===== src/rtl/ecc_pkg.sv =====
// Shared SECDED decode definitions.
// - chk_width(): number of Hamming check bits for a legal data width (8/16/32).
// - h_col():     H-matrix column of data bit i; the (i+1)-th non-power-of-2 from 3 upward.
// - err_class_e: decoded error class carried through the output stage.
package ecc_pkg;

  typedef enum logic [1:0] {
    ERR_NONE,
    ERR_DATA1,
    ERR_CHK1,
    ERR_DBL
  } err_class_e;

  function automatic int unsigned chk_width(input int unsigned data_width);
    int unsigned w;
    unique case (data_width)
      8:       w = 4;
      16:      w = 5;
      default: w = 6;
    endcase
    return w;
  endfunction

  // Powers of two are reserved for the check-bit columns, so data columns skip them.
  function automatic logic [5:0] h_col(input int unsigned i);
    int unsigned n;
    logic [5:0]  col;
    n   = 0;
    col = '0;
    for (int unsigned v = 3; v < 64; v++) begin
      if ((v & (v - 1)) != 0) begin
        if (n == i) col = 6'(v);
        n++;
      end
    end
    return col;
  endfunction

endpackage


===== src/rtl/dec_syndrome_locate_if.sv =====
// Stream interface of the syndrome/locate stage.
// - in_*:  received word (data, check bits, overall parity) with valid/ready.
// - out_*: unmodified data, error column, flip request and error flags with valid/ready.
// master = upstream/downstream environment side, slave = decoder side.
interface dec_syndrome_locate_if #(
  parameter int unsigned DATA_WIDTH = 32
);
  localparam int unsigned CHK_WIDTH = ecc_pkg::chk_width(DATA_WIDTH);

  logic                  in_valid;
  logic                  in_ready;
  logic [DATA_WIDTH-1:0] in_data;
  logic [CHK_WIDTH-1:0]  in_check;
  logic                  in_parity;

  logic                  out_valid;
  logic                  out_ready;
  logic [DATA_WIDTH-1:0] out_data;
  logic [4:0]            out_col;
  logic                  out_flip;
  logic                  out_err_single;
  logic                  out_err_double;

  modport master (
    output in_valid, in_data, in_check, in_parity, out_ready,
    input  in_ready, out_valid, out_data, out_col, out_flip, out_err_single, out_err_double
  );

  modport slave (
    input  in_valid, in_data, in_check, in_parity, out_ready,
    output in_ready, out_valid, out_data, out_col, out_flip, out_err_single, out_err_double
  );

endinterface


===== src/rtl/ecc_syndrome_calc.sv =====
// Combinational Hamming syndrome and overall-parity check.
// - data_i/check_i/parity_i: received word.
// - syn_o:  XOR of the H columns of all set data bits, XOR the received check bits.
// - perr_o: XOR of every received bit; 1 means an odd number of bits flipped.
module ecc_syndrome_calc
  import ecc_pkg::*;
#(
  parameter int unsigned DATA_WIDTH = 32,
  parameter int unsigned CHK_WIDTH  = 6
) (
  input  logic [DATA_WIDTH-1:0] data_i,
  input  logic [CHK_WIDTH-1:0]  check_i,
  input  logic                  parity_i,
  output logic [CHK_WIDTH-1:0]  syn_o,
  output logic                  perr_o
);

  always_comb begin
    syn_o = check_i;
    for (int unsigned i = 0; i < DATA_WIDTH; i++) begin
      if (data_i[i]) syn_o = syn_o ^ CHK_WIDTH'(h_col(i));
    end
    perr_o = (^data_i) ^ (^check_i) ^ parity_i;
  end

endmodule


===== src/rtl/dec_syndrome_locate.sv =====
// SECDED decoder front stage: syndrome, error classification and data-column locate.
// - clk/rst:      rising-edge clock, asynchronous active-high reset.
// - bus_io:       input word and classified result, both valid/ready.
// - cnt_clr:      synchronous clear of both counters (wins over an increment).
// - cnt_corr:     saturating count of accepted single-error results.
// - cnt_uncorr:   saturating count of accepted uncorrectable results.
// Stage 1 holds data, syndrome and parity error; stage 2 holds the classification.
// Both stages move together whenever the output is empty or being taken.
module dec_syndrome_locate
  import ecc_pkg::*;
#(
  parameter int unsigned DATA_WIDTH = 32
) (
  input  logic                  clk,
  input  logic                  rst,
  dec_syndrome_locate_if.slave  bus_io,
  input  logic                  cnt_clr,
  output logic [15:0]           cnt_corr,
  output logic [15:0]           cnt_uncorr
);

  localparam int unsigned CHK_WIDTH = chk_width(DATA_WIDTH);

  logic                  adv;
  logic [CHK_WIDTH-1:0]  syn;
  logic                  perr;

  logic                  s1_valid_q, s1_valid_d;
  logic [DATA_WIDTH-1:0] s1_data_q,  s1_data_d;
  logic [CHK_WIDTH-1:0]  s1_syn_q,   s1_syn_d;
  logic                  s1_perr_q,  s1_perr_d;

  logic                  hit;
  logic [4:0]            hit_col;
  logic                  syn_pow2;
  err_class_e            cls;

  logic                  out_valid_q, out_valid_d;
  logic [DATA_WIDTH-1:0] out_data_q,  out_data_d;
  logic [4:0]            out_col_q,   out_col_d;
  err_class_e            class_q,     class_d;

  logic [15:0]           cnt_corr_q,   cnt_corr_d;
  logic [15:0]           cnt_uncorr_q, cnt_uncorr_d;
  logic                  out_accept;

  ecc_syndrome_calc #(
    .DATA_WIDTH (DATA_WIDTH),
    .CHK_WIDTH  (CHK_WIDTH)
  ) u_syndrome_calc (
    .data_i   (bus_io.in_data),
    .check_i  (bus_io.in_check),
    .parity_i (bus_io.in_parity),
    .syn_o    (syn),
    .perr_o   (perr)
  );

  assign adv             = !out_valid_q || bus_io.out_ready;
  assign bus_io.in_ready = adv;

  // Stage 1: capture the word and its syndrome only when a word is actually accepted.
  always_comb begin
    s1_valid_d = s1_valid_q;
    s1_data_d  = s1_data_q;
    s1_syn_d   = s1_syn_q;
    s1_perr_d  = s1_perr_q;
    if (adv) begin
      s1_valid_d = bus_io.in_valid;
      if (bus_io.in_valid) begin
        s1_data_d = bus_io.in_data;
        s1_syn_d  = syn;
        s1_perr_d = perr;
      end
    end
  end

  // Column search and classification on the stage-1 registers.
  always_comb begin
    hit     = 1'b0;
    hit_col = '0;
    for (int unsigned i = 0; i < DATA_WIDTH; i++) begin
      if (6'(s1_syn_q) == h_col(i)) begin
        hit     = 1'b1;
        hit_col = 5'(i);
      end
    end
    // Zero counts as a power of two here: with P=1 that is a flipped overall-parity bit.
    syn_pow2 = (s1_syn_q & (s1_syn_q - CHK_WIDTH'(1))) == '0;

    if (!s1_perr_q) begin
      cls = (s1_syn_q == '0) ? ERR_NONE : ERR_DBL;
    end else if (hit) begin
      cls = ERR_DATA1;
    end else if (syn_pow2) begin
      cls = ERR_CHK1;
    end else begin
      cls = ERR_DBL;
    end
  end

  // Stage 2: result registers.
  always_comb begin
    out_valid_d = out_valid_q;
    out_data_d  = out_data_q;
    out_col_d   = out_col_q;
    class_d     = class_q;
    if (adv) begin
      out_valid_d = s1_valid_q;
      if (s1_valid_q) begin
        out_data_d = s1_data_q;
        class_d    = cls;
        out_col_d  = (cls == ERR_DATA1) ? hit_col : 5'd0;
      end
    end
  end

  assign out_accept = out_valid_q && bus_io.out_ready;

  always_comb begin
    cnt_corr_d   = cnt_corr_q;
    cnt_uncorr_d = cnt_uncorr_q;
    if (cnt_clr) begin
      cnt_corr_d   = '0;
      cnt_uncorr_d = '0;
    end else if (out_accept) begin
      if (bus_io.out_err_single && (cnt_corr_q != 16'hFFFF)) cnt_corr_d = cnt_corr_q + 16'd1;
      if (bus_io.out_err_double && (cnt_uncorr_q != 16'hFFFF)) begin
        cnt_uncorr_d = cnt_uncorr_q + 16'd1;
      end
    end
  end

  always_ff @(posedge clk or posedge rst) begin
    if (rst) begin
      s1_valid_q   <= 1'b0;
      s1_data_q    <= '0;
      s1_syn_q     <= '0;
      s1_perr_q    <= 1'b0;
      out_valid_q  <= 1'b0;
      out_data_q   <= '0;
      out_col_q    <= '0;
      class_q      <= ERR_NONE;
      cnt_corr_q   <= '0;
      cnt_uncorr_q <= '0;
    end else begin
      s1_valid_q   <= s1_valid_d;
      s1_data_q    <= s1_data_d;
      s1_syn_q     <= s1_syn_d;
      s1_perr_q    <= s1_perr_d;
      out_valid_q  <= out_valid_d;
      out_data_q   <= out_data_d;
      out_col_q    <= out_col_d;
      class_q      <= class_d;
      cnt_corr_q   <= cnt_corr_d;
      cnt_uncorr_q <= cnt_uncorr_d;
    end
  end

  always_comb begin
    bus_io.out_flip       = 1'b0;
    bus_io.out_err_single = 1'b0;
    bus_io.out_err_double = 1'b0;
    unique case (class_q)
      ERR_DATA1: begin
        bus_io.out_flip       = 1'b1;
        bus_io.out_err_single = 1'b1;
      end
      ERR_CHK1:  bus_io.out_err_single = 1'b1;
      ERR_DBL:   bus_io.out_err_double = 1'b1;
      default:   ;
    endcase
  end

  assign bus_io.out_valid = out_valid_q;
  assign bus_io.out_data  = out_data_q;
  assign bus_io.out_col   = out_col_q;
  assign cnt_corr         = cnt_corr_q;
  assign cnt_uncorr       = cnt_uncorr_q;

endmodule

===== src/flat_wrapper.sv =====
// flat-port wrapper written by rule: the top's interface ports become plain ports
module dec_syndrome_locate_flat import ecc_pkg::*;
#(
  parameter int unsigned DATA_WIDTH = 32
)
  (clk, rst, cnt_clr, cnt_corr, cnt_uncorr, bus_io_in_valid, bus_io_in_data, bus_io_in_check, bus_io_in_parity, bus_io_out_ready, bus_io_in_ready, bus_io_out_valid, bus_io_out_data, bus_io_out_col, bus_io_out_flip, bus_io_out_err_single, bus_io_out_err_double);
  dec_syndrome_locate_if #(.DATA_WIDTH(DATA_WIDTH)) bus_io_i ();
  input  logic clk;
  input  logic rst;
  input  logic cnt_clr;
  output logic [15:0] cnt_corr;
  output logic [15:0] cnt_uncorr;
  input wire logic [$bits(bus_io_i.in_valid)-1:0] bus_io_in_valid;
  input wire logic [$bits(bus_io_i.in_data)-1:0] bus_io_in_data;
  input wire logic [$bits(bus_io_i.in_check)-1:0] bus_io_in_check;
  input wire logic [$bits(bus_io_i.in_parity)-1:0] bus_io_in_parity;
  input wire logic [$bits(bus_io_i.out_ready)-1:0] bus_io_out_ready;
  output wire logic [$bits(bus_io_i.in_ready)-1:0] bus_io_in_ready;
  output wire logic [$bits(bus_io_i.out_valid)-1:0] bus_io_out_valid;
  output wire logic [$bits(bus_io_i.out_data)-1:0] bus_io_out_data;
  output wire logic [$bits(bus_io_i.out_col)-1:0] bus_io_out_col;
  output wire logic [$bits(bus_io_i.out_flip)-1:0] bus_io_out_flip;
  output wire logic [$bits(bus_io_i.out_err_single)-1:0] bus_io_out_err_single;
  output wire logic [$bits(bus_io_i.out_err_double)-1:0] bus_io_out_err_double;
  assign bus_io_i.in_valid = bus_io_in_valid;
  assign bus_io_i.in_data = bus_io_in_data;
  assign bus_io_i.in_check = bus_io_in_check;
  assign bus_io_i.in_parity = bus_io_in_parity;
  assign bus_io_i.out_ready = bus_io_out_ready;
  assign bus_io_in_ready = bus_io_i.in_ready;
  assign bus_io_out_valid = bus_io_i.out_valid;
  assign bus_io_out_data = bus_io_i.out_data;
  assign bus_io_out_col = bus_io_i.out_col;
  assign bus_io_out_flip = bus_io_i.out_flip;
  assign bus_io_out_err_single = bus_io_i.out_err_single;
  assign bus_io_out_err_double = bus_io_i.out_err_double;
  dec_syndrome_locate #(.DATA_WIDTH(DATA_WIDTH)) u_core (.clk(clk), .rst(rst), .bus_io(bus_io_i), .cnt_clr(cnt_clr), .cnt_corr(cnt_corr), .cnt_uncorr(cnt_uncorr));
endmodule

===== config.mk =====
export PLATFORM = ihp-sg13g2
export DESIGN_NAME = dec_syndrome_locate_flat
export DESIGN_NICKNAME = d
export VERILOG_FILES = /design/src/rtl/ecc_pkg.sv /design/src/rtl/dec_syndrome_locate_if.sv /design/src/rtl/ecc_syndrome_calc.sv /design/src/rtl/dec_syndrome_locate.sv /design/src/flat_wrapper.sv
export SDC_FILE = /design/constraint.sdc
export NUM_CORES = 1
export LEC_CHECK = 0
export ABC_AREA = 0
export BUFFER_PORTS_ARGS = -buffer_cell sg13g2_buf_2
export CORE_MARGIN = 20
export CORE_UTILIZATION = 44
export CTS_BUF_LIST = sg13g2_buf_8 sg13g2_buf_16
export DETAILED_ROUTE_END_ITERATION = 7
export GPL_ROUTABILITY_DRIVEN = 0
export HOLD_SLACK_MARGIN = 0.15
export PLACE_DENSITY = 0.67
export SETUP_SLACK_MARGIN = 0.4
export SYNTH_ARGS = -nofsm -noshare
export SYNTH_HDL_FRONTEND = slang
export SYNTH_HIERARCHICAL = 1
export SYNTH_SLANG_ARGS = --single-unit

===== constraint.sdc =====
create_clock -name clk -period 5.4 [get_ports clk]
set_clock_uncertainty 0.1 [all_clocks]
set_input_delay 1.08 -clock clk [delete_from_list [all_inputs] [get_ports clk]]
set_output_delay 1.08 -clock clk [all_outputs]
set_load 0.02 [all_outputs]

==> run metrics, run 1 <==
CP cell instances buf_2 > nand2b_1 > buf_2; status complete, but fails checks; Port Buffers 117; GR Util Metal4 0.000600; Ant. Diodes 0; area delta synth->final 17.9%; busiest layer in global routing Metal2; clock slew at reported path FFs 0.03 ns; Detailed Place HPWL between 15000 and 20000 µm; Buf/Inv on CP 2; total number of vias around 4.1k; Worst Path Required 4.22 ns; post-synthesis compound-gate area fraction 0.0591; Die Y 194 µm; cell total after placement 655; Chip Width 194 µm; maximum vdd drop 1530 µV; Critical Path Max Stage Delay about 0.22 ns; post_cts resized 0; syn_nets between 500 and 600; worst hold margin 0.185 ns; CTS sink cnt around 110; worst setup margin about 2.7 ns; Non-Filler Instances between 600 and 700; PwrDens ~230 nW/µm²; clock latency on the worst-skew pair roughly 0.3 ns; Filler Cells Inserted between 1k and 1.5k; Worst R2R End u_core/cnt_corr[14]; H-tree depth 4; initial antenna violation count 0; Initial DRT Pass Iterations 4; first-pass GRT wire length just over 30000 µm; post-layout util 0.543; Final Max Tran Viols 0; Mapped Area ~10000 µm²; Synth area leaders dfrbpq_1 (53%), mux2_1 (13%), xnor2_1 (9.8%); pre-CTS setup slack about 2.6 ns; Tcrit/Tclk final 0.501; Yosys cell types 31; Worst R2R Setup Slack roughly 3.6 ns; Synth Register Bits 112; post-synthesis xor/xnor area fraction 0.127; RSZ-0062 raised after global routing false; fmax between 0.3 and 0.4 GHz; Total Neg Setup Slack 0 ns; mux contribution to synthesized area 0.129; crit path from bus_io_out_ready; leakage power total 0.717 µW; number of tapcells 0; Hold Crit Class reg -> reg; Worst path slowest cell nand2b_1; total gr overflow 0; largest net degree at the start of global routing 17; Avg Inst Size Synth around 20 µm²; Setup-failing EPs final 0; Residual DRC 0; crit path capture bus_io_in_ready; pins over their fanout limit 1; Metal2 usage 0.175; Gate Count Post-Synth approximately 530; HP Start u_core/bus_io.out_col[0]; final WL roughly 20000 µm; Final Hold Viols 0; Crit Path Max Fanout 7; Slew Limit Headroom 0.831; clock root buffer buf_8; vias in the first global route 4479; num rows 39; Routed Antenna Nets 0; Num CTS Buffers 17; R2R cell count 5; failing checks max-fanout violations; MaxCap Viol Count 0; largest area contributor in the netlist dfrbpq_1; Final nets around 720; die area approximately 38000 µm²; delay-heaviest family, CP buffers and inverters; Most common cell on crit path buf_2; Avg Vias per Cell 6.17; layout cell share with drive strength beyond 1 0.207; setup bufs post-CTS 0; num ports about 120; Initial Util 0.461; routed len/inst 29.3 µm; Setup crit start kind input port; Reg area 5490 µm²; Slew @ Worst Pin roughly 0.42 ns; CTS tree done; Simple-Gate Fraction of Synth Area 0.121; gr usage total 0.0717; Tmin final 2.71 ns; area of the multi-input gates around 4500 µm²; CP arrival about 1.5 ns; reg2reg start u_core/class_q[1]; WS Path Type in -> out; largest family of logic cells by synthesized area multiplexers; Levels on crit path 3; part of the Yosys area used for sequential elements 0.527; CP endpoint kind output pin; Longest Clk Path Bufs 2; drt initial violations 198; Hold-fix buffers, CTS 0; Yosys warnings 5; GRT Metal3 Usage 0.118; core area between 20000 and 25000 µm²; Synth top area share 0.527
cells in the mapped netlist:
cell type and instances:
nand2_1 17, nor4_1 2, dfrbpq_1 112, a21oi_2 1, nor2b_1 8, nand4_1 13, nor3_2 3, and3_1 6
or4_1 1, a221oi_1 4, nor2_1 31, buf_1 29, xnor2_1 70, and4_1 6, xor2_1 21, or3_1 1
nand2b_1 1, buf_4 1, buf_2 1, nor3_1 21, a21o_1 5, and2_1 7, mux2_1 74, nand3_1 12
or2_1 4, buf_8 1, a22oi_1 4, o21ai_1 24, a21oi_1 24, nor4_2 1, inv_1 23
worst min-delay path by stage:
stage | end | slack (ns) | depth (start not counted)
floorplan | u_core/bus_io.out_valid | 0.19 | 2
global placement | u_core/bus_io.out_col[0] | 0.18 | 2
detailed placement | u_core/bus_io.out_col[0] | 0.18 | 2
CTS | u_core/bus_io.out_col[0] | 0.19 | 2
global route | u_core/bus_io.out_data[30] | 0.21 | 1
finish | u_core/bus_io.out_col[0] | 0.18 | 2
cells by family (layout without fill, tap and decap cells):
logic type | Yosys count | after routing
flip-flops | 112 | 112
buffers and inverters | 55 | 199
XOR/XNOR | 91 | 91
AND/OR/NAND/NOR | 134 | 134
multiplexers | 74 | 74
AO/OA/AOI/OAI | 62 | 62
metal layers:
metal | vias up | routed length [µm]
Metal4 | 0 | 205
Metal1 | 2182 | -
Metal3 | 41 | 9020
Metal5 | - | 0
Metal2 | 1922 | 10500
area by class of cell:
class                      count  area share
clock buffer                  17      0.0611
inverter                      23      0.0102
multi-input combinational    361       0.370
sequential                   112       0.448
timing repair buffer         159       0.111
report_power, final:
group	total [µW]	internal (µW)	switching (µW)
logic	654	307	348
clock network	667	443	224
registers	1450	1360	87.7
total	2770	2110	659
tightest hold or removal path, stage by stage (launching register included):
cell and delay (ns):
dfrbpq_1 0.18, nand2_1 0.04, o21ai_1 0.04
placed cells by master, fill, tap and decap left out, types with 5 or more instances in the layout:
cell      netlist  layout
o21ai_1        24      24
dfrbpq_1      112     112
inv_1          23      23
a21o_1          5       5
a21oi_1        24      24
nor3_1         21      21
nor2b_1         8       8
and3_1          6       6
buf_16          0      16
buf_1          29      42
mux2_1         74      74
xor2_1         21      21
nand3_1        12      12
and4_1          6       6
and2_1          7       7
xnor2_1        70      70
buf_2           1     117
nor2_1         31      31
nand2_1        17      17
nand4_1        13      13
per-stage QoR:
stage / power, µW / cell area, µm²
3_5_place_dp: 2130 / 11500
3_3_place_gp: 2110 / 11500
5_1_grt: 2890 / 12300
4_1_cts: 2800 / 12300
6_report: 2770 / 12300
2_1_floorplan: 1900 / 10400
sequential cells by signal (all words and copies together) (netlist names):
signal                   cells
u_core/cnt_uncorr           16
u_core/bus_io.out_data      32
u_core/s1_perr_q             1
u_core/s1_syn_q              6
u_core/s1_valid_q            1
u_core/cnt_corr             16
u_core/class_q               2
u_core/bus_io.out_valid      1
u_core/s1_data_q            32
u_core/bus_io.out_col        5
Note: power is estimated with default switching activity, not from simulation.
==> run 2: changes to the inputs <==
==> constraint.sdc (replaced) <==
create_clock -name clk -period 2.8 [get_ports clk]
set_clock_uncertainty 0.1 [all_clocks]
set_input_delay 0.56 -clock clk [delete_from_list [all_inputs] [get_ports clk]]
set_output_delay 0.56 -clock clk [all_outputs]
set_load 0.02 [all_outputs]
==> run 2 against run 1 <==
- largest cell class unchanged
- largest power group unchanged
- setup slack worse by 1.6 ns
- global-route usage is essentially flat
- sequential cell count is the same
- register-to-register slack worse by 2.5 ns
- critical endpoint is now u_core/cnt_corr[14]
- final cell count rose by 0.45%
- critical path depth up 2
- via count up 0.34%
- critical path type is now reg -> reg
- the run still ends with max-fanout violations unresolved
- die area unchanged
- sequential share of layout area fell by 0.11 points
==> run metrics, run 2 (synthesis gave the netlist of run 1 again) <==
status complete, but fails checks; failing checks max-fanout violations; Final nets 721 (+0.42%); RSZ-0062 raised after global routing false; MaxCap Viol Count 0 (unchanged); CP endpoint kind flop; most common cell after layout, fill and taps aside buf_2; crit path from u_core/class_q[1]; delay-heaviest family, CP simple AND/OR/NAND/NOR gates; Chip Width 194 µm (unchanged); setup bufs post-CTS 0 (unchanged); Slew Limit Headroom 0.846 (+0.0148); leakage power total 0.726 µW (+1.1%); Ant. Diodes 0 (unchanged); CTS tree done; maximum vdd drop 8800 µV (+470%); HP Start u_core/bus_io.out_col[1]; first-pass GRT wire length 30400 µm (unchanged); Tcrit/Tclk final 0.625; CP cell instances xor2_1 > nand4_1 > nor3_2 > nand3_1 > a221oi_1; Num CTS Buffers 17 (unchanged); clock latency on the worst-skew pair 0.31 ns (about the same); die area 37500 µm² (unchanged); Buf/Inv on CP 0 (-2); PwrDens 435 nW/µm² (+93%); num rows 39 (unchanged); post_cts resized 0 (unchanged); Worst Path Required 2.85 ns (-1.37 ns); reg2reg start u_core/class_q[1]; Hold-fix buffers, CTS 0 (unchanged); Total Neg Setup Slack 0 ns (unchanged); CTS sink cnt 112 (unchanged); Final Max Tran Viols 0 (unchanged); Initial Util 0.461 (unchanged); Slew @ Worst Pin 0.387 ns (-0.0371 ns); Routed Antenna Nets 0 (unchanged); clock root buffer buf_8; Avg Vias per Cell 6.16 (-0.11%); H-tree depth 4 (unchanged); core area 22600 µm² (unchanged); Worst path slowest cell nand4_1; Setup crit start kind flop; Final Hold Viols 0 (unchanged); gr usage total 0.0717 (about the same); Crit Path Max Fanout 7 (unchanged); final WL 19700 µm (about the same); clock slew at reported path FFs 0.03 ns (about the same); Tmin final about 1.7 ns; Longest Clk Path Bufs 2 (unchanged); routed len/inst 29.2 µm (-0.42%); layout cell share with drive strength beyond 1 0.212 (+0.00501); area delta synth->final 18.1%; Initial DRT Pass Iterations 4 (unchanged); Port Buffers 117 (unchanged); WS Path Type reg -> reg; worst hold margin 0.182 ns (-0.00325 ns); total gr overflow 0 (unchanged); vias in the first global route 4506 (+0.60%); Power Total 5350 µW (+93%); pins over their fanout limit 1 (unchanged); Die Y 194 µm (unchanged); number of tapcells 0 (unchanged); largest net degree at the start of global routing 17 (unchanged); initial antenna violation count 0 (unchanged); Setup-failing EPs final 0 (unchanged); total number of vias 4159 (+0.34%); drt initial violations 208 (+5.1%); Detailed Place HPWL 15800 µm (-0.77%); CP arrival 1.80 ns (+0.27 ns); Critical Path Max Stage Delay 0.41 ns (+0.19 ns); Residual DRC 0 (unchanged); fmax 0.572 GHz; most frequent cells in the layout buf_2 (120), dfrbpq_1 (112), mux2_1 (74); Hold Crit Class reg -> reg; num ports 118 (unchanged)
==> run 2: cell types whose count changed in the layout (fill, tap and decap cells not counted) <==
cell	change
buf_2	+3
inv_1	-1
inv_2	+1
==> run 2: layout make-up <==
cell class | instances | area, µm²
clock buffer | 17 | 749
fill | 1204 | 10300
inverter | 23 | 127
multi-input combinational | 361 | 4530
sequential | 112 | 5490
timing repair buffer | 162 | 1390
==> run 2: worst paths after layout <==
kind | end | slack [ns] | cells after the start
min in group asynchronous | u_core/cnt_uncorr[5] | 0.46 | 2
max in group asynchronous | u_core/cnt_corr[11] | 1.42 | 5
worst max register to register | u_core/cnt_corr[14] | 1.05 | 5
worst max-delay path | u_core/cnt_corr[14] | 1.05 | 5
worst min register to register | u_core/bus_io.out_col[1] | 0.18 | 2
worst min-delay path | u_core/bus_io.out_col[1] | 0.18 | 2
==> run 2: through the flow <==
step                utilization  cells  setup WS [ns]  instance area, µm²
floorplan                     -    528          0.951               10400
global placement          0.511    658          0.911               11500
detailed placement        0.511    658          0.856               11500
CTS                       0.544    675           1.05               12300
global route              0.544    675          0.821               12300
finish                    0.544    675           1.05               12300
==> run 2: power by group <==
part	switching [µW]	internal [µW]
logic	676	593
clock network	435	856
registers	162	2630
total	1270	4080
==> run 2: per-layer routing <==
layer | global-route usage | vias up | wire length (µm)
Metal5 | 0 | - | 0
Metal4 | 0 | 0 | 301
Metal3 | 0.121 | 64 | 9340
Metal2 | 0.171 | 1913 | 10100
Metal1 | - | 2182 | -
==> run 2: worst min-delay path, cell delays in order (launching register included) <==
cell and delay, ns:
dfrbpq_1 0.18, nand2_1 0.03, o21ai_1 0.04
==> run 3: changes to the inputs <==
--- a/config.mk
+++ b/config.mk
@@ -5,7 +5,7 @@
 export SDC_FILE = /design/constraint.sdc
 export NUM_CORES = 1
 export LEC_CHECK = 0
-export ABC_AREA = 0
+export ABC_AREA = 1
 export BUFFER_PORTS_ARGS = -buffer_cell sg13g2_buf_2
 export CORE_MARGIN = 20
 export CORE_UTILIZATION = 44
@@ -13,7 +13,7 @@
 export DETAILED_ROUTE_END_ITERATION = 7
 export GPL_ROUTABILITY_DRIVEN = 0
 export HOLD_SLACK_MARGIN = 0.15
-export PLACE_DENSITY = 0.67
+export PLACE_DENSITY = 0.69
 export SETUP_SLACK_MARGIN = 0.4
 export SYNTH_ARGS = -nofsm -noshare
 export SYNTH_HDL_FRONTEND = slang
==> constraint.sdc (replaced) <==
create_clock -name clk -period 1.6 [get_ports clk]
set_clock_uncertainty 0.1 [all_clocks]
set_input_delay 0.32 -clock clk [delete_from_list [all_inputs] [get_ports clk]]
set_output_delay 0.32 -clock clk [all_outputs]
set_load 0.02 [all_outputs]
==> run 3 against run 2 <==
- the run ends with max-fanout violations, negative setup slack unresolved
- sequential share of layout area shrank 10 points
- sequential cell count is the same
- utilization up 11 points
- non-clock buffer count rose by 192
- combinational power grew 140%
- clock power up 81%
- worst hold slack better by 0.018 ns
==> run metrics, run 3 <==
status complete, but fails checks; failing checks max-fanout violations, negative setup slack; worst hold margin 0.200 ns (+0.0180 ns); largest family of logic cells by synthesized area simple AND/OR/NAND/NOR gates; switching power 2710 µW (+110%); Worst Path Required 1.69 ns (-1.16 ns); Avg Vias per Cell 5.74 (-6.9%); Total Neg Setup Slack -1.03 ns (-1.03 ns); num rows 41 (+5.1%); Sw Share 0.262 (+0.0240); post-synthesis compound-gate area fraction 0.0368 (-0.0223); routed len/inst 25.9 µm (-11%); clock slew at reported path FFs 0.03 ns (about the same); CTS sink cnt 112 (unchanged); drt initial violations 400 (+92%); maximum vdd drop 8080 µV (-8.2%); syn_nets 706 (+23%); gr usage total 0.0878 (+0.0160); Initial DRT Pass Iterations 5 (+1); fmax 0.589 GHz (+3.0%); MaxCap Viol Count 0 (unchanged); part of the power in registers 0.475 (-0.046); first-pass GRT wire length 40400 µm (+33%); Synth top area share 0.488 (-0.0396); layout cell share with drive strength beyond 1 0.318 (+0.107); Synth area leaders dfrbpq_1 (49%), xnor2_1 (10%), mux2_1 (10%); Gate Count Post-Synth 662 (+25%); worst setup margin -0.0984 ns (-1.15 ns); Final Hold Viols 0 (unchanged); initial antenna violation count 0 (unchanged); Tmin final 1.70 ns (-0.0503 ns); Final Max Tran Viols 0 (unchanged); top cells by count, synth dfrbpq_1 (112), nand2_1 (92), xnor2_1 (81); P_int 7630 µW (+87%); Mapped Area 11200 µm² (+8.1%); post-synthesis xor/xnor area fraction 0.126 (-0.000492); Worst R2R End u_core/cnt_corr[8]; Yosys cell types 31 (unchanged); Longest Clk Path Bufs 2 (unchanged); WS Path Type reg -> reg; Tcrit/Tclk final 1.06 (+0.437); PwrDens 644 nW/µm² (+48%); core area 24700 µm² (+9.4%); WHS Endpoint u_core/cnt_corr[3]; Routed Antenna Nets 0 (unchanged); clock latency on the worst-skew pair 0.30 ns (about the same); R2R cell count 14 (+9); Setup-failing EPs final 17 (+17); CP endpoint kind flop; mux contribution to synthesized area 0.103 (-0.0258); total number of vias 5893 (+42%); Final nets 1058 (+47%); number of tapcells 0 (unchanged); Clock power frac 0.227 (-0.014); Port Buffers 117 (unchanged); H-tree depth 4 (unchanged); Num CTS Buffers 17 (unchanged); top_reg_cell synth dfrbpq_1; total gr overflow 0 (unchanged); Residual DRC 0 (unchanged); part of the Yosys area used for sequential elements 0.488 (-0.0396); Worst R2R Setup Slack -0.1 ns (-1.15 ns); Crit Path Max Fanout 5 (-2); DR WL Metal3 10900 µm (+17%); Chip Width 200 µm (+3.2%); Avg Inst Size Synth 17.0 µm² (-14%); Slew @ Worst Pin 0.235 ns (-0.151 ns); area delta synth->final 42.7%; CTS tree done; Slew Limit Headroom 0.906 (+0.0603); DR WL Metal4 1460 µm (+380%); num ports 118 (unchanged); Simple-Gate Fraction of Synth Area 0.199 (+0.0784); Yosys warnings 5 (unchanged); pins over their fanout limit 1 (unchanged); CP arrival 1.78 ns (-0.02 ns); Die Y 200 µm (+3.2%); Power Total 10300 µW (+93%); RSZ-0062 raised after global routing true; Detailed Place HPWL 18500 µm (+17%); vias in the first global route 6020 (+34%); reg2reg start u_core/cnt_corr[1]; Gate power share 0.299 (+0.062); Hold Crit Class in -> reg; final WL 26600 µm (+35%); most common cell in the netlist dfrbpq_1; cell depth of the worst min-delay path 4 (+2); HP Start cnt_clr; most frequent cells in the layout buf_1 (154), buf_2 (134), dfrbpq_1 (96); Metal2 wire length 14200 µm (+41%); Setup crit start kind flop; Synth Register Bits 112 (unchanged); die area 39900 µm² (+6.4%); Ant. Diodes 0 (unchanged); largest net degree at the start of global routing 17 (unchanged); post-layout util 0.650 (+0.105); largest area contributor in the netlist dfrbpq_1; most common cell after layout, fill and taps aside buf_1; Initial Util 0.455 (-0.00548); clock root buffer buf_8; leakage power total 0.691 µW (-4.7%)
-- run 3: cell types whose count changed after synthesis, moves of 10 or more --
cell / before / now
nand2_2: 0 / 13
nand3_1: 12 / 39
nand2_1: 17 / 92
nor2_1: 31 / 56
mux2_1: 74 / 64
buf_1: 29 / 14
inv_1: 23 / 59
xnor2_1: 70 / 81
-- run 3: per-stage QoR --
| stage | cell area, µm² | instances | worst slack [ns] |
|---|---|---|---|
| 6_report | 16100 | 1027 | -0.0984 |
| 5_1_grt | 16100 | 1027 | -0.251 |
| 4_1_cts | 15500 | 1003 | -0.0443 |
| 3_5_place_dp | 12900 | 841 | -0.0475 |
| 3_3_place_gp | 12900 | 841 | 0.0237 |
| 2_1_floorplan | 11400 | 662 | -0.155 |
-- run 3: power by group through the flow --
stage	Clock, µW	Combinational (µW)	Sequential, µW
global placement	0	2310	4900
finish	2340	3090	4900
floorplan	0	1410	5050
global route	2470	3320	4960
CTS	2370	2760	4900
detailed placement	0	2350	4920
-- run 3: worst max path at each step --
stage | startpoint | end | slack [ns] | depth (start not counted)
after floorplan | u_core/cnt_corr[1] | u_core/cnt_corr[6] | -0.16 | 10
after global placement | u_core/cnt_uncorr[1] | u_core/cnt_uncorr[5] | 0.02 | 16
after detailed placement | u_core/cnt_corr[1] | u_core/cnt_corr[4] | -0.05 | 12
after CTS | u_core/cnt_corr[1] | u_core/cnt_corr[12] | -0.04 | 13
after global routing | u_core/cnt_corr[1] | u_core/cnt_corr[6] | -0.25 | 13
final | u_core/cnt_corr[1] | u_core/cnt_corr[8] | -0.1 | 14
-- run 3: area by class of cell --
class / instances / area, µm²
inverters: 60 / 379
flip-flops and latches: 112 / 5520
repair buffers: 354 / 3720
clock buffers: 17 / 749
multi-input cells: 469 / 5600
clock inverters: 15 / 81.6
fillers: 1123 / 8650
-- run 3: timing repair --
action / CTS / global route
hold buffers: 29 / 3
hold endpoints to repair: 29 / 3
setup buffers: 101 / 21
pin swaps: 42 / 46
gates resized for setup: 92 / 66
endpoints found under the setup margin: 71 / 100
-- run 3: worst max-delay path, stage by stage, from the launching register on --
cell and delay [ns]:
dfrbpq_2 0.19, nand2_2 0.06, nor3_2 0.10, nand4_1 0.12, buf_2 0.11, nor3_2 0.09
nand4_1 0.17, nor3_2 0.12, nand3_1 0.10, buf_4 0.10, nand2_2 0.07, buf_1 0.09
buf_1 0.07, nand3_1 0.07, nand2_1 0.04
-- run 3: cells by family (layout without fill, tap and decap cells) --
kind of cell | count (synthesis) | count (layout)
buf+inv | 81 | 446
simple gates | 264 | 264
xor+xnor | 98 | 98
compound gates | 43 | 43
mux | 64 | 64
flops | 112 | 112
-- run 3: metal layers --
layer   global-route usage  part of all wire  vias up
Metal4             0.00515             0.055        4
Metal2               0.226              0.53     2652
Metal5                   0           0.00011        -
Metal3               0.131              0.41      243
Metal1                   -                 -     2994
